--- src/rtl/wb_pkg.sv ---
// Shared types and constants for the writeback arbiter and its result queue.
package wb_pkg;

    localparam int XLEN = 32;
    localparam int AW   = 5;

    typedef struct packed {
        logic [AW-1:0]   rd;
        logic [XLEN-1:0] data;
    } wb_req_t;

    typedef enum logic [1:0] {
        SRC_NONE,
        SRC_ALU,
        SRC_LQ
    } wb_src_e;

endpackage

--- src/rtl/wb_fifo.sv ---
// In-order queue of writeback requests with a combinational head entry.
module wb_fifo
    import wb_pkg::*;
#(
    parameter  int DEPTH = 4,
    localparam int PW    = $clog2(DEPTH),
    localparam int CW    = PW + 1
) (
    input  logic          clk,
    input  logic          rst_n,
    input  logic          push_i,
    input  wb_req_t       data_i,
    input  logic          pop_i,
    output wb_req_t       head_o,
    output logic          full_o,
    output logic          empty_o,
    output logic [CW-1:0] count_o
);

    wb_req_t       mem_q [DEPTH];
    logic [PW-1:0] wr_ptr_q, wr_ptr_d;
    logic [PW-1:0] rd_ptr_q, rd_ptr_d;
    logic [CW-1:0] count_q, count_d;
    logic          do_push, do_pop;

    assign full_o  = (count_q == CW'(DEPTH));
    assign empty_o = (count_q == '0);
    assign count_o = count_q;
    assign head_o  = mem_q[rd_ptr_q];
    assign do_push = push_i && !full_o;
    assign do_pop  = pop_i && !empty_o;

    // DEPTH is a power of two, so pointer wrap is the natural rollover.
    always_comb begin
        wr_ptr_d = wr_ptr_q;
        rd_ptr_d = rd_ptr_q;
        count_d  = count_q;
        if (do_push) wr_ptr_d = wr_ptr_q + 1'b1;
        if (do_pop)  rd_ptr_d = rd_ptr_q + 1'b1;
        if (do_push && !do_pop)      count_d = count_q + 1'b1;
        else if (!do_push && do_pop) count_d = count_q - 1'b1;
    end

    always_ff @(posedge clk or negedge rst_n) begin
        if (!rst_n) begin
            wr_ptr_q <= '0;
            rd_ptr_q <= '0;
            count_q  <= '0;
        end else begin
            wr_ptr_q <= wr_ptr_d;
            rd_ptr_q <= rd_ptr_d;
            count_q  <= count_d;
        end
    end

    always_ff @(posedge clk) begin
        if (do_push) mem_q[wr_ptr_q] <= data_i;
    end

endmodule

--- src/rtl/wb_arbiter.sv ---
// Merges ALU results and queued load/mul-div results onto the single
// register-file write port, with a starvation guard for the queue head.
module wb_arbiter
    import wb_pkg::*;
#(
    parameter  int LQ_DEPTH     = 4,
    parameter  int STARVE_LIMIT = 3,
    localparam int CW           = $clog2(LQ_DEPTH) + 1,
    localparam int AGW          = $clog2(STARVE_LIMIT + 1)
) (
    input  logic            clk,
    input  logic            rst_n,
    input  logic            alu_valid_i,
    input  logic [AW-1:0]   alu_rd_i,
    input  logic [XLEN-1:0] alu_data_i,
    output logic            alu_ready_o,
    input  logic            mem_valid_i,
    input  logic [AW-1:0]   mem_rd_i,
    input  logic [XLEN-1:0] mem_data_i,
    output logic            mem_ready_o,
    output logic            rf_we_o,
    output logic [AW-1:0]   rf_adrw_o,
    output logic [XLEN-1:0] rf_wd_o,
    output logic [CW-1:0]   lq_count_o
);

    wb_req_t          lq_head, win_req, mem_req;
    logic             lq_full, lq_empty, lq_pop, starve;
    wb_src_e          win_src;
    logic [AGW-1:0]   age_q, age_d;
    logic             rf_we_q, rf_we_d;
    logic [AW-1:0]    rf_adrw_q, rf_adrw_d;
    logic [XLEN-1:0]  rf_wd_q, rf_wd_d;

    assign mem_req = '{rd: mem_rd_i, data: mem_data_i};

    wb_fifo #(.DEPTH(LQ_DEPTH)) u_lq (
        .clk     (clk),
        .rst_n   (rst_n),
        .push_i  (mem_valid_i),
        .data_i  (mem_req),
        .pop_i   (lq_pop),
        .head_o  (lq_head),
        .full_o  (lq_full),
        .empty_o (lq_empty),
        .count_o (lq_count_o)
    );

    assign starve      = (age_q == AGW'(STARVE_LIMIT)) && !lq_empty;
    assign alu_ready_o = !starve;
    assign mem_ready_o = !lq_full;

    always_comb begin
        win_src = SRC_NONE;
        win_req = lq_head;
        if (starve) begin
            win_src = SRC_LQ;
        end else if (alu_valid_i) begin
            win_src = SRC_ALU;
            win_req = '{rd: alu_rd_i, data: alu_data_i};
        end else if (!lq_empty) begin
            win_src = SRC_LQ;
        end
        lq_pop = (win_src == SRC_LQ);

        age_d = age_q;
        if (lq_empty || lq_pop)                  age_d = '0;
        else if (age_q != AGW'(STARVE_LIMIT))    age_d = age_q + 1'b1;

        // Address/data hold when idle; x0 results complete but never write.
        rf_we_d   = 1'b0;
        rf_adrw_d = rf_adrw_q;
        rf_wd_d   = rf_wd_q;
        if (win_src != SRC_NONE) begin
            rf_we_d   = (win_req.rd != '0);
            rf_adrw_d = win_req.rd;
            rf_wd_d   = win_req.data;
        end
    end

    always_ff @(posedge clk or negedge rst_n) begin
        if (!rst_n) begin
            age_q     <= '0;
            rf_we_q   <= 1'b0;
            rf_adrw_q <= '0;
            rf_wd_q   <= '0;
        end else begin
            age_q     <= age_d;
            rf_we_q   <= rf_we_d;
            rf_adrw_q <= rf_adrw_d;
            rf_wd_q   <= rf_wd_d;
        end
    end

    assign rf_we_o   = rf_we_q;
    assign rf_adrw_o = rf_adrw_q;
    assign rf_wd_o   = rf_wd_q;

endmodule

--- config.mk ---
export PLATFORM = asap7
export DESIGN_NAME = wb_arbiter
export DESIGN_NICKNAME = d
export VERILOG_FILES = /design/src/rtl/wb_pkg.sv /design/src/rtl/wb_fifo.sv /design/src/rtl/wb_arbiter.sv
export SDC_FILE = /design/constraint.sdc
export NUM_CORES = 1
export LEC_CHECK = 0
export BUFFER_PORTS_ARGS = -buffer_cell BUFx2_ASAP7_75t_R
export CAP_MARGIN = 10
export CORE_MARGIN = 3
export CORE_UTILIZATION = 53
export CORNER = TC
export CTS_CLUSTER_SIZE = 28
export DETAILED_ROUTE_END_ITERATION = 8
export PLACE_DENSITY_LB_ADDON = 0.3
export SKIP_LAST_GASP = 1
export SYNTH_ARGS = -nofsm -noshare
export SYNTH_HDL_FRONTEND = slang
export SYNTH_SLANG_ARGS = --single-unit
export TNS_END_PERCENT = 5
--- constraint.sdc ---
# times in ps, capacitances in fF
create_clock -name clk -period 305 [get_ports clk]
set_clock_uncertainty 10 [all_clocks]
set_input_delay 45.75 -clock clk [delete_from_list [all_inputs] [get_ports clk]]
set_output_delay 45.75 -clock clk [all_outputs]
set_load 2 [all_outputs]
# Word-level counts from Yosys, hierarchy flattened

Memory sizes are Yosys's and may differ from the RTL's.
Cells that the tools add are included.

Flip-flop bits (word level): 47
Bits in latches: 0
Memory bits (writable): 148
Memory bits (read-only): 0
Input port bits: 78
Output and inout port bits: 43
Logic and storage cells: 45
Memories kept: 1

Memories:

| memory     | depth | width | read ports | clocked after memory_dff | write ports | RTL line      | text |
|---|---|---|---|---|---|---|---|
| u_lq.mem_q | 4     | 37    | 1          | 0                        | 1           | wb_fifo.sv:20 | `wb_req_t mem_q [DEPTH];` |

Add/subtract/negate cells: 5
Multiply operators: 0
Div/mod/pow operators: 0
Order comparisons: 0
Eq/ne operators: 4
Shifts and indexed selects: 0
Mux-type cells: 12
Bitwise operators: 0
Reductions and logical operators: 16

Operators by type and width:

| kind                | count |
|---|---|
| $mux 37             | 2 |
| $mux 2              | 5 |
| $add 2x1->2 const B | 3 |
| $mux 3              | 2 |
| $reduce_bool 2->1   | 3 |
| $logic_and 1x1->1   | 5 |
| $logic_not 1->1     | 5 |
| $reduce_bool 5->1   | 1 |
| $eq 2x2->1 const B  | 2 |
| $add 3x1->3 const B | 1 |
| $eq 3x3->1 const B  | 1 |
| $logic_not 3->1     | 1 |
| $mux 1              | 3 |
| $sub 3x1->3 const B | 1 |
| $ne 2x2->1 const B  | 1 |
| $logic_or 1x1->1    | 1 |

# Longest topological paths before layout

Gate-level depths: netlist of the first run.

Depth after elaboration: 9
Depth in mapped cells: 8
Gate-level depth less buffers: 7

# Hierarchy

From an unflattened synthesis of the first run, not the netlist that was laid out.

Cells, all modules: 1013
Area, all modules: 133.742 µm²

By module, submodules not included:

| module     | instances | cells each | area an instance (µm²) | sequential area each (µm²) |
|---|---|---|---|---|
| wb_fifo    | 1         | 814        | 103.518                | 45.810 |
| wb_arbiter | 1         | 199        | 30.224                 | 15.163 |

# Worst setup path after synthesis of the first run

Ideal clock, no wire load.

Kind: flip-flop to flip-flop
Start: register u_lq.count_q[0] (netlist: u_lq.count_o[0])
End: register u_lq.count_q[2] (netlist: u_lq.count_o[2])
Setup time: 19.0 ps
Arrival time: 284.2 ps
Required time: 276.0 ps
Path slack: -8.2 ps
Stages on the path, launching flop included: 8
Path buffers: 0
Period minus slack after synthesis: 313.2 ps
Cells stage by stage: DFFASRHQNx1 -> AND3x2 -> AO21x1 -> AND2x2 -> FAx1 -> NOR3x1 -> AO21x1 -> XNOR2x2

Longest elaborated chain between the ends: 9
Elaborated cells on any way between the ends: 20
Those cells by class: 2 x add/sub; 2 x eq/ne; 5 x mux; 11 x reduce/logical

Ends and longest elaborated chain:

| element                                            | RTL line                                          | text |
|---|---|---|
| from (decl)                                        | wb_fifo.sv:23                                     | `logic [CW-1:0] count_q, count_d;` |
| from (signal assigned)                             | wb_fifo.sv:52                                     | `count_q <= count_d;` |
| $logic_not 3->1                                    | wb_fifo.sv:27                                     | `assign empty_o = (count_q == '0);` |
| $mux 2 / $logic_not 1->1 (equally long branches)   | wb_arbiter.sv:61, wb_fifo.sv:31, wb_arbiter.sv:49 |  |
| $mux 2 / $logic_and 1x1->1 (equally long branches) | wb_arbiter.sv:58, wb_arbiter.sv:49                |  |
| $mux 2                                             | wb_arbiter.sv:56                                  | `if (starve) begin` |
| $eq 2x2->1                                         | wb_arbiter.sv:64                                  | `lq_pop = (win_src == SRC_LQ);` |
| $logic_and 1x1->1                                  | wb_fifo.sv:31                                     | `assign do_pop = pop_i && !empty_o;` |
| $logic_not 1->1                                    | wb_fifo.sv:40                                     | `if (do_push && !do_pop) count_d = count_q + 1'b1;` |
| $logic_and 1x1->1                                  | wb_fifo.sv:40                                     |  |
| $mux 3 / $reduce_bool 2->1 (equally long branches) | --                                                |  |

Parallel ways exist; a longest one is shown, timed or not. The select of a mux whose other input is x is not followed.
A chain may end at the register's enable or synchronous reset.

# Worst setup path after layout of the first run

Start: register u_lq.count_q[0] (netlist: u_lq.count_o[0])
End: register rf_wd_q[30] (netlist: rf_wd_o[30])

Longest elaborated chain between the ends: 5
Elaborated cells on any way between the ends: 8
Those cells by class: 4 x mux; 4 x reduce/logical

Ends and longest elaborated chain:

| element                                            | RTL line                           | text |
|---|---|---|
| $logic_not 3->1 (*)                                | wb_fifo.sv:27                      |  |
| $mux 2 / $logic_not 1->1 (equally long branches)   | wb_arbiter.sv:61, wb_arbiter.sv:49 |  |
| $mux 2 / $logic_and 1x1->1 (equally long branches) | wb_arbiter.sv:58, wb_arbiter.sv:49 |  |
| $mux 2                                             | wb_arbiter.sv:56                   |  |
| $reduce_bool 2->1                                  | wb_arbiter.sv:74                   | `if (win_src != SRC_NONE) begin` |
| to (signal assigned)                               | wb_arbiter.sv:91                   | `rf_wd_q <= rf_wd_d;` |
| to (decl)                                          | wb_arbiter.sv:33                   | `logic [XLEN-1:0] rf_wd_q, rf_wd_d;` |

Mark *: on every way between the ends. The rest lies on a longest branch, timed or not.

==> results of run 1 <==
==> kinds of logic after synthesis <==
family,Yosys count,share of synthesized area [%]
compound gates,309,24.0
xor+xnor,7,0.860
fa+ha+maj,1,0.156
buf+inv,192,9.18
flops,195,46.7
other cells,1,0.0335
simple gates,282,19.1
==> layout by cell type (no fill, tap or decap), types with 3 or more instances in the layout <==
cell	netlist	routed
DFFHQNx1	148	148
BUFx3	9	24
OR3x1	33	33
TIEHIx1	1	47
INVx5	0	3
AO32x1	7	7
BUFx24	0	4
AO211x2	4	4
BUFx6f	17	14
AND3x1	11	11
XNOR2x2	6	6
OA211x2	99	99
AO21x1	187	187
NOR2x1	149	148
INVx1	119	119
OR2x2	3	3
OA31x2	4	4
NAND2x1	79	79
DFFASRHQNx1	47	47
BUFx10	0	18
BUFx2	45	234
OA21x2	7	7
==> final cells by class <==
cell class / instances / area, um^2 / share of cell area [%]
clock inverters: 10 / 1.55 / 0.980
repair buffers: 274 / 21.8 / 13.8
flip-flops and latches: 195 / 61.0 / 38.7
inverters: 119 / 5.21 / 3.30
multi-input cells: 599 / 57.8 / 36.6
tie cells: 47 / 2.06 / 1.30
clock buffers: 22 / 5.00 / 3.17
well taps: 114 / 3.32 / 2.11
==> layer usage <==
metal | track usage (%) | part of all wire, % | up-vias
M7 | 0 | 0 | -
M3 | 12.1 | 41 | 598
M2 | 18.6 | 43 | 4993
M4 | 2.32 | 12 | 80
M5 | 2.30 | 3.9 | 0
M6 | 0 | 0 | 0
M1 | - | - | 3741
==> Yosys cell counts <==
cell	number	share of area, %
AO211x2	4	0.71
OR2x2	3	0.20
INVx1	119	4.0
DFFHQNx1	148	33
XNOR2x2	6	0.74
OA21x2	7	0.55
OA211x2	99	8.8
TIEHIx1	1	0.033
AND3x1	11	0.74
AO21x1	187	13
DFFASRHQNx1	47	14
AND2x2	2	0.13
AND3x2	1	0.078
NAND3x1	2	0.25
BUFx3	9	0.60
XOR2x2	1	0.12
OR4x1	1	0.078
NAND2x1	79	5.3
BUFx6f	17	1.9
AOI21x1	1	0.089
BUFx2	45	2.5
FAx1	1	0.16
OA31x2	4	0.67
NOR2x1	149	10
AO32x1	7	0.63
BUFx4f	2	0.18
OR3x1	33	2.2
NOR3x1	1	0.12
==> stage by stage <==
stage / worst slack (ps) / hold slack, ps / cell area (um^2) / setup TNS [ps]
2_1_floorplan: -8.18 / 14.6 / 133 / -8.18
3_3_place_gp: 7.71 / 56.5 / 142 / 0
3_5_place_dp: 1.16 / 56.7 / 142 / 0
4_1_cts: 2.25 / 1.17 / 158 / 0
5_1_grt: -7.66 / 0.881 / 158 / -208
6_report: -1.57 / 4.32 / 158 / -13.5
==> registers in the layout, summed over array words and instances, names as in the netlist <==
| signal | cells |
|---|---|
| u_lq.rd_ptr_q | 2 |
| rf_we_o | 1 |
| age_q | 2 |
| rf_adrw_o | 5 |
| u_lq.count_o | 3 |
| u_lq.wr_ptr_q | 2 |
| rf_wd_o | 32 |
| u_lq.mem_q | 148 |
==> worst max-delay path, stage by stage (launching register included) <==
cell and delay, ps:
DFFASRHQNx1 62, BUFx3 24, AND3x2 41, BUFx3 32, NAND2x1 11, BUFx3 36, OA211x2 52, AO21x1 22
==> timing repair <==
item	CTS	global route
setup buffers	3	1
resized for setup	2	2
endpoints found under the hold margin	232	1
setup endpoints to repair	20	79
gates cloned	0	0
pin swaps	1	0
hold buffers	113	1
==> power breakdown <==
group	internal (W)	switching, W
sequential	0.00145	0.000259
clock	0.000370	0.000306
combinational	0.00106	0.000950
==> worst min path at each step <==
stage	startpoint	endpoint	slack [ps]	depth (start not counted)
2_1_floorplan	rst_n	age_q[0]$_DFF_PN0_	15	0
3_3_place_gp	u_lq.mem_q[0][30]$_DFFE_PP_	u_lq.mem_q[0][30]$_DFFE_PP_	57	2
3_5_place_dp	u_lq.mem_q[0][30]$_DFFE_PP_	u_lq.mem_q[0][30]$_DFFE_PP_	57	2
4_1_cts	alu_data_i[11]	rf_wd_o[11]$_DFFE_PN0P_	1	4
5_1_grt	alu_data_i[23]	rf_wd_o[23]$_DFFE_PN0P_	0.9	4
6_report	alu_data_i[23]	rf_wd_o[23]$_DFFE_PN0P_	4	4
==> flow_summary.toml, run 1 <==
[cells_and_area]
fin_util_pct = 65.5
antenna_cells = 0
nNetsFinal = 1332
instances_no_fill = 1380
n_fill_cell = 1239
drive_above_1_share_pct = 34.4
syn2layout_area_growth_pct = 20.8

[logic_synthesis]
synth_warnings = 1
yosysUniqueCellTypes = 28
syn_avg_cell_area_um2 = 0.132
ys_ff_latch = 195
syn_inst = 987
synth_area_um2 = 131
ys_seq_area_share_pct = 46.7

[clock_network]
numCtsBuffers = 17
cts_tree = "done"
cts_root_buf = "BUFx4"
clk_pin_slew_ps = 18
cts_max_path_buffers = 2
clk_latency_ps = 87
cts_sinks = 195
h-tree-depth = 4

[die]
core_area_um2 = 241
start_util_pct = 54.2
die_y_um = 21.7
die_w_um = 21.7
die-area_um2 = 471
io-pin-count = 121
rows = 57

[global_routing]
grt_pass1_wl_mm = 4.45
grt_pass1_vias = 8192
grtUsageTotal_pct = 7.19
grt_max_degree = 76
overflow = 0

[detailed_routing]
wl_m4_um = 343
drt_first_pass_iters = 4
ant_nets = 0
drt_iter0_markers = 249
wl_m2_mm = 1.26
drc = 0
drt_wl_total_mm = 2.93
wl_per_cell_um = 2.12
via_per_inst = 6.82
num_vias = 9412
route.m3.wl_mm = 1.21

[setup_path]
r2r_end = "rf_wd_o[30]$_DFFE_PN0P_"
r2r_cells = 7
cp-end-kind = "register"
r2r_start = "u_lq.count_o[0]$_DFFE_PN0P_"
critPathLaunchType = "register"
cp_data_arrival_time_ps = 374
path_class = "register to register"
r2r_setup_slack_ps = -2
cp.required_ps = 372
endpoint = "rf_wd_o[30]$_DFFE_PN0P_"
setup.worst_path.start = "u_lq.count_o[0]$_DFFE_PN0P_"
path_max_fanout = 31

[sta]
final_hold_viol_count = 0
tightest_slew_ps = 103
rsz0062_at_grt = "yes"
period_minus_slack_ps = 307
finalSetupViolCount = 14
finalWorstSetupSlack_ps = -1.57
maxSlewViolCount = 0
slew_headroom_pct = 67.8
fin_crit_sh_pct = 101
fmax_ghz = 3.26

[status]
status = "complete, but fails checks"
violations = "negative setup slack"

[pwr]
powerDensity_mw_per_mm2 = 27900
ir_worst_vdd_v = 0.00988
p_leak_nw = 120
p_total_w = 0.00440

[worst_hold_path]
hold_path_class = "input pin to register"

[placed_design]
gp_congestion = 0.555
numPortBuffers = 120
placed_cells = 1230
dp_hpwl_mm = 2.05

[flow_run]
cap_violations = 0
Note: power is estimated with default switching activity, not from simulation.
==> inputs of run 2 (changes only) <==
--- a/config.mk
+++ b/config.mk
@@ -16,5 +16,7 @@
 export SKIP_LAST_GASP = 1
 export SYNTH_ARGS = -nofsm -noshare
 export SYNTH_HDL_FRONTEND = slang
+export SYNTH_HIERARCHICAL = 1
+export SYNTH_MINIMUM_KEEP_SIZE = 0
 export SYNTH_SLANG_ARGS = --single-unit
 export TNS_END_PERCENT = 5
==> flow_summary.toml, run 2 <==
[status]
status = "complete, but fails checks"
violations = "negative setup slack"

[logic_synthesis]
synth-main-ff-cell = "DFFHQNx1"
synth_common_cells = "AO21x1, DFFHQNx1, INVx1"
synth_area_um2 = 134
ys_seq_area_share_pct = 45.6
netlist.area_leader.share_pct = 32.3
yosysUniqueCellTypes = 32
syn_avg_cell_area_um2 = 0.132
yosysMostFrequentCell = "AO21x1"
syn_inst = 1013
ys_ff_latch = 195
synth_warnings = 33
yosysTopAreaCell = "DFFHQNx1"
synthTopCellsByArea = "DFFHQNx1, DFFASRHQNx1, AO21x1"
async_flop_share_pct = 24.1

[sta]
rsz0062_at_grt = "yes"
fin_crit_sh_pct = 101
finalWorstSetupSlack_ps = -2.01
period_minus_slack_ps = 307
fmax_ghz = 3.26
slew_headroom_pct = 30.2
final_hold_viol_count = 0
maxSlewViolCount = 0
tightest_slew_ps = 223
finalSetupViolCount = 2
hold_ws_ps = 4.87

[placed_design]
numPortBuffers = 120
pre_cts_slack_ps = 19.5
dp_hpwl_mm = 2.10
placed_area_um2 = 144
gp_congestion = 0.558

[global_routing]
grt_pass1_vias = 8741
grt_pass1_wl_mm = 4.66
grt_max_degree = 61
grtUsageTotal_pct = 7.41
overflow = 0

[detailed_routing]
wl_m4_um = 329
wl_per_cell_um = 2.10
via_per_inst = 6.77
ant_nets = 0
route.m3.wl_mm = 1.27
wl_m2_mm = 1.29
drc = 0
drt_wl_total_mm = 3.02
drt_first_pass_iters = 4
drt_iter0_markers = 251
num_vias = 9720

[pwr]
ir_worst_vdd_v = 0.00928
comb_power_share_pct = 48.1
switchingPower_w = 0.00152
clock_power_share_pct = 13.6
powerDensity_mw_per_mm2 = 27000
p_sw_share_pct = 35.0
intPower_w = 0.00282
p_leak_nw = 125
p_seq_share_pct = 38.3
p_total_w = 0.00435

[clock_network]
numCtsBuffers = 17
clk_latency_ps = 86
h-tree-depth = 4
clk_pin_slew_ps = 19
cts_root_buf = "BUFx4"
cts_max_path_buffers = 2
cts_sinks = 195
cts_tree = "done"

[cells_and_area]
antenna_cells = 0
final_common_cell = "BUFx2"
largest_reg_flops = 148
syn2layout_area_growth_pct = 20.2
design_area_um2 = 161
drive_above_1_share_pct = 39.0
fin_util_pct = 66.0
layout_common_cells = "BUFx2, AO21x1, DFFHQNx1"
top_register = "u_lq/mem_q"
nNetsFinal = 1387

[setup_path]
cp.required_ps = 359
setup.worst_path.start = "u_lq/count_o[1]$_DFFE_PN0P_"
r2r_start = "u_lq/count_o[1]$_DFFE_PN0P_"
critPathLaunchType = "register"
path_max_fanout = 5
path_class = "register to register"
cp-end-kind = "register"
r2r_setup_slack_ps = -2
cp_data_arrival_time_ps = 361

[die]
core_area_um2 = 244
die_y_um = 21.9
die_w_um = 21.9
die-area_um2 = 479
io-pin-count = 121
rows = 57
start_util_pct = 54.9

[flow_run]
cap_violations = 0

[worst_hold_path]
hp-start = "mem_data_i[5]"
hold_path_class = "input pin to register"
==> run 2: worst paths after layout <==
path | end | depth (start not counted)
min reg2reg | u_lq/mem_q[1][5]$_DFFE_PP_ | 2
min | u_lq/mem_q[1][5]$_DFFE_PP_ | 4
min in group asynchronous | rf_wd_o[27]$_DFFE_PN0P_ | 3
max | u_lq/rd_ptr_q[1]$_DFFE_PN0P_ | 7
max reg2reg | u_lq/rd_ptr_q[1]$_DFFE_PN0P_ | 7
max in group asynchronous | u_lq/rd_ptr_q[1]$_DFFE_PN0P_ | 3
==> run 2: critical path, stage by stage (launching register included) <==
cell and delay [ps]:
DFFASRHQNx1 65, AND3x4 37, BUFx3 22, OA31x2 27, AOI21x1 30, INVx2 24
OR3x1 39, XNOR2x2 32
==> run 2: what timing repair did <==
item	in CTS	in global routing
setup buffers	1	3
hold endpoints to repair	234	7
gates resized for setup	7	2
cloned	1	0
setup endpoints to repair	2	33
pin swaps	1	1
hold buffers	139	7
==> run 2: kinds of logic (layout without fill, tap and decap cells) <==
kind of cell	Yosys count	count (layout)	synth area share (%)
other cells	2	47	0.0654
buf+inv	207	471	10.1
xor+xnor	6	6	0.720
simple gates	290	290	19.2
compound gates	313	313	24.3
flops	195	195	45.6
==> run 2: area by class of cell <==
type                       count  area [um^2]
fill                        1264         82.7
tap                          114         3.32
sequential                   195         61.0
multi-input combinational    609         59.4
clock inverter                10        0.875
inverter                     130         5.73
tie                           47         2.06
timing repair buffer         309         24.2
clock buffer                  22         4.32
==> run 2: routing by layer <==
| layer | share of wire [%] | vias to the layer above | track usage (%) |
|---|---|---|---|
| M2 | 43 | 5146 | 18.7 |
| M1 | - | 3899 | - |
| M4 | 11 | 83 | 2.33 |
| M6 | 0 | 0 | 0 |
| M7 | 0 | - | 0 |
| M5 | 4.1 | 4 | 2.52 |
| M3 | 42 | 588 | 12.9 |
==> run 2: metrics by stage <==
| step | cells | setup TNS (ps) |
|---|---|---|
| 6_report | 1436 | -3.70 |
| 3_5_place_dp | 1253 | 0 |
| 5_1_grt | 1436 | -120 |
| 2_1_floorplan | 1058 | -112 |
| 3_3_place_gp | 1253 | 0 |
| 4_1_cts | 1426 | -73.8 |
==> run 2: power by group through the flow <==
stage | clock network (W) | registers [W] | logic, W
after CTS | 0.000592 | 0.00167 | 0.00208
final | 0.000590 | 0.00166 | 0.00209
after floorplan | 0 | 0.00167 | 0.00175
after detailed placement | 0 | 0.00169 | 0.00202
after global routing | 0.000613 | 0.00168 | 0.00220
after global placement | 0 | 0.00169 | 0.00200
==> inputs of run 3 (changes only) <==
--- a/config.mk
+++ b/config.mk
@@ -8,15 +8,14 @@
 export BUFFER_PORTS_ARGS = -buffer_cell BUFx2_ASAP7_75t_R
 export CAP_MARGIN = 10
 export CORE_MARGIN = 3
-export CORE_UTILIZATION = 53
+export CORE_UTILIZATION = 60
 export CORNER = TC
 export CTS_CLUSTER_SIZE = 28
 export DETAILED_ROUTE_END_ITERATION = 8
 export PLACE_DENSITY_LB_ADDON = 0.3
 export SKIP_LAST_GASP = 1
+export SLEW_MARGIN = 40
 export SYNTH_ARGS = -nofsm -noshare
 export SYNTH_HDL_FRONTEND = slang
-export SYNTH_HIERARCHICAL = 1
-export SYNTH_MINIMUM_KEEP_SIZE = 0
 export SYNTH_SLANG_ARGS = --single-unit
 export TNS_END_PERCENT = 5
==> constraint.sdc (replaced) <==
# times in ps, capacitances in fF
create_clock -name clk -period 360 [get_ports clk]
set_clock_uncertainty 10 [all_clocks]
set_input_delay 54 -clock clk [delete_from_list [all_inputs] [get_ports clk]]
set_output_delay 54 -clock clk [all_outputs]
set_load 2 [all_outputs]
==> flow_summary.toml, run 3 (synthesis gave the netlist of run 1 again) <==
[status]
status = "finished clean"

[detailed_routing]
drt_iter0_markers = 270
via_per_inst = 6.99
drt_first_pass_iters = 5
wl_per_cell_um = 2.11
ant_nets = 0
num_vias = 9404
drc = 0
drt_wl_total_mm = 2.84

[setup_path]
crit_path_max_incr_delay_ps = 68
critPathLaunchType = "register"
r2r_end = "u_lq.mem_q[2][5]$_DFFE_PP_"
cp_cell_sequence = "BUFx3 -> NAND2x1 -> OA21x2 -> AND3x1 -> BUFx6f -> NOR2x1 -> AO21x1"
path_class = "register to register"
r2r_setup_slack_ps = 9
r2r_start = "u_lq.count_o[0]$_DFFE_PN0P_"
r2r_cells = 7
cp_data_arrival_time_ps = 418
cp-end-kind = "register"
cp.required_ps = 427
path_max_fanout = 52
slowest_stage = "DFFASRHQNx1"

[placed_design]
placed_area_um2 = 141
numPortBuffers = 120
dp_hpwl_mm = 1.95
placed_cells = 1212
gp_congestion = 0.575

[clock_network]
clk_pin_slew_ps = 19
h-tree-depth = 4
cts_root_buf = "BUFx4"
cts_max_path_buffers = 2
numCtsBuffers = 17
post-cts-setup-buffer-count = 0
clk_latency_ps = 86
cts_tree = "done"
cts_sinks = 195

[sta]
maxSlewViolCount = 0
tightest_slew_ps = 156
slew_headroom_pct = 51.3
finalSetupViolCount = 0
rsz0062_at_grt = "no"
tns_ps = 0
final_hold_viol_count = 0
fin_crit_sh_pct = 97.4
hold_ws_ps = 2.81
fmax_ghz = 2.85
period_minus_slack_ps = 351

[pwr]
switchingPower_w = 0.00123
p_seq_share_pct = 40.0
powerDensity_mw_per_mm2 = 23700
comb_power_share_pct = 44.8
intPower_w = 0.00243
p_sw_share_pct = 33.6
ir_worst_vdd_v = 0.00916
p_leak_nw = 116
clock_power_share_pct = 15.3

[cells_and_area]
top_register = "u_lq.mem_q"
layout_common_cells = "BUFx2, AO21x1, NOR2x1"
largest_reg_flops = 148
fin_util_pct = 73.4
nNetsFinal = 1306
drive_above_1_share_pct = 32.7
final_common_cell = "BUFx2"
design_area_um2 = 154
instances_no_fill = 1346
syn2layout_area_growth_pct = 18.2
antenna_cells = 0

[die]
start_util_pct = 62.1
core_area_um2 = 210
die-area_um2 = 431
die_y_um = 20.8
io-pin-count = 121
die_w_um = 20.8
rows = 53

[worst_hold_path]
holdPathStages = 3
holdPathEnd = "rf_wd_o[12]$_DFFE_PN0P_"
hold_path_class = "input pin to register"
hp-start = "alu_data_i[12]"

[global_routing]
grt_max_degree = 76
overflow = 0
grtUsageTotal_pct = 7.66
grt_pass1_wl_mm = 4.29
grt_pass1_vias = 8125

[flow_run]
cap_violations = 0
## run 3: cell count changes in the layout (fill, tap and decap cells not counted), sizes merged, moves of 21 or more
| cell | delta |
|---|---|
| OA211 | +56 |
| BUF | -55 |
| AND3 | -54 |
| NOR2 | +36 |
| OA21 | -36 |
| AO221 | -32 |
| OR3 | +21 |
## run 3: what timing repair did
item                      in CTS  in global routing
resized for setup              0                  0
hold endpoints to repair     174                 79
hold buffers                  74                 27
## run 3: stage by stage
step                      power (W)  setup WS, ps
final                       0.00366          9.34
after global routing        0.00378          7.46
after CTS                   0.00365          17.7
after detailed placement    0.00309          33.7
after global placement      0.00307          34.2
after floorplan             0.00287          46.8
## run 3: how the worst max path moves through the flow
stage / start / to / slack, ps
6_report: u_lq.count_o[0]$_DFFE_PN0P_ / u_lq.mem_q[2][5]$_DFFE_PP_ / 9
5_1_grt: u_lq.count_o[0]$_DFFE_PN0P_ / alu_ready_o / 7
4_1_cts: u_lq.count_o[0]$_DFFE_PN0P_ / alu_ready_o / 18
3_5_place_dp: u_lq.count_o[1]$_DFFE_PN0P_ / rf_wd_o[26]$_DFFE_PN0P_ / 34
3_3_place_gp: u_lq.count_o[1]$_DFFE_PN0P_ / rf_wd_o[26]$_DFFE_PN0P_ / 34
2_1_floorplan: u_lq.count_o[0]$_DFFE_PN0P_ / u_lq.count_o[2]$_DFFE_PN0P_ / 47
## run 3: per-layer routing
layer  global-route usage (%)  wire [um]
M2                       19.2       1140
M3                       13.0       1180
M4                       2.89        411
M5                       2.64        111
M6                          0          0
M7                          0          0
## run 3: power by group through the flow
stage | Sequential (W) | Combinational (W) | Clock [W]
2_1_floorplan | 0.00147 | 0.00141 | 0
3_3_place_gp | 0.00148 | 0.00159 | 0
3_5_place_dp | 0.00148 | 0.00161 | 0
4_1_cts | 0.00146 | 0.00163 | 0.000561
5_1_grt | 0.00148 | 0.00172 | 0.000578
6_report | 0.00146 | 0.00164 | 0.000559
## run 3: worst max-delay path: cells and delay by family (launching register included)
kind / cells / cell delay, ps
buf+inv: 2 / 63
compound gates: 2 / 72
flops: 1 / 68
simple gates: 3 / 84
## run 3: cell type report
class / instances / area, um^2
Sequential cell: 195 / 61.0
Multi-Input combinational cell: 599 / 57.6
Fill cell: 1055 / 55.8
Timing Repair Buffer: 248 / 19.4
Clock buffer: 28 / 5.70
Inverter: 119 / 5.21
Tap cell: 106 / 3.09
Tie cell: 47 / 2.06
Clock inverter: 4 / 0.306
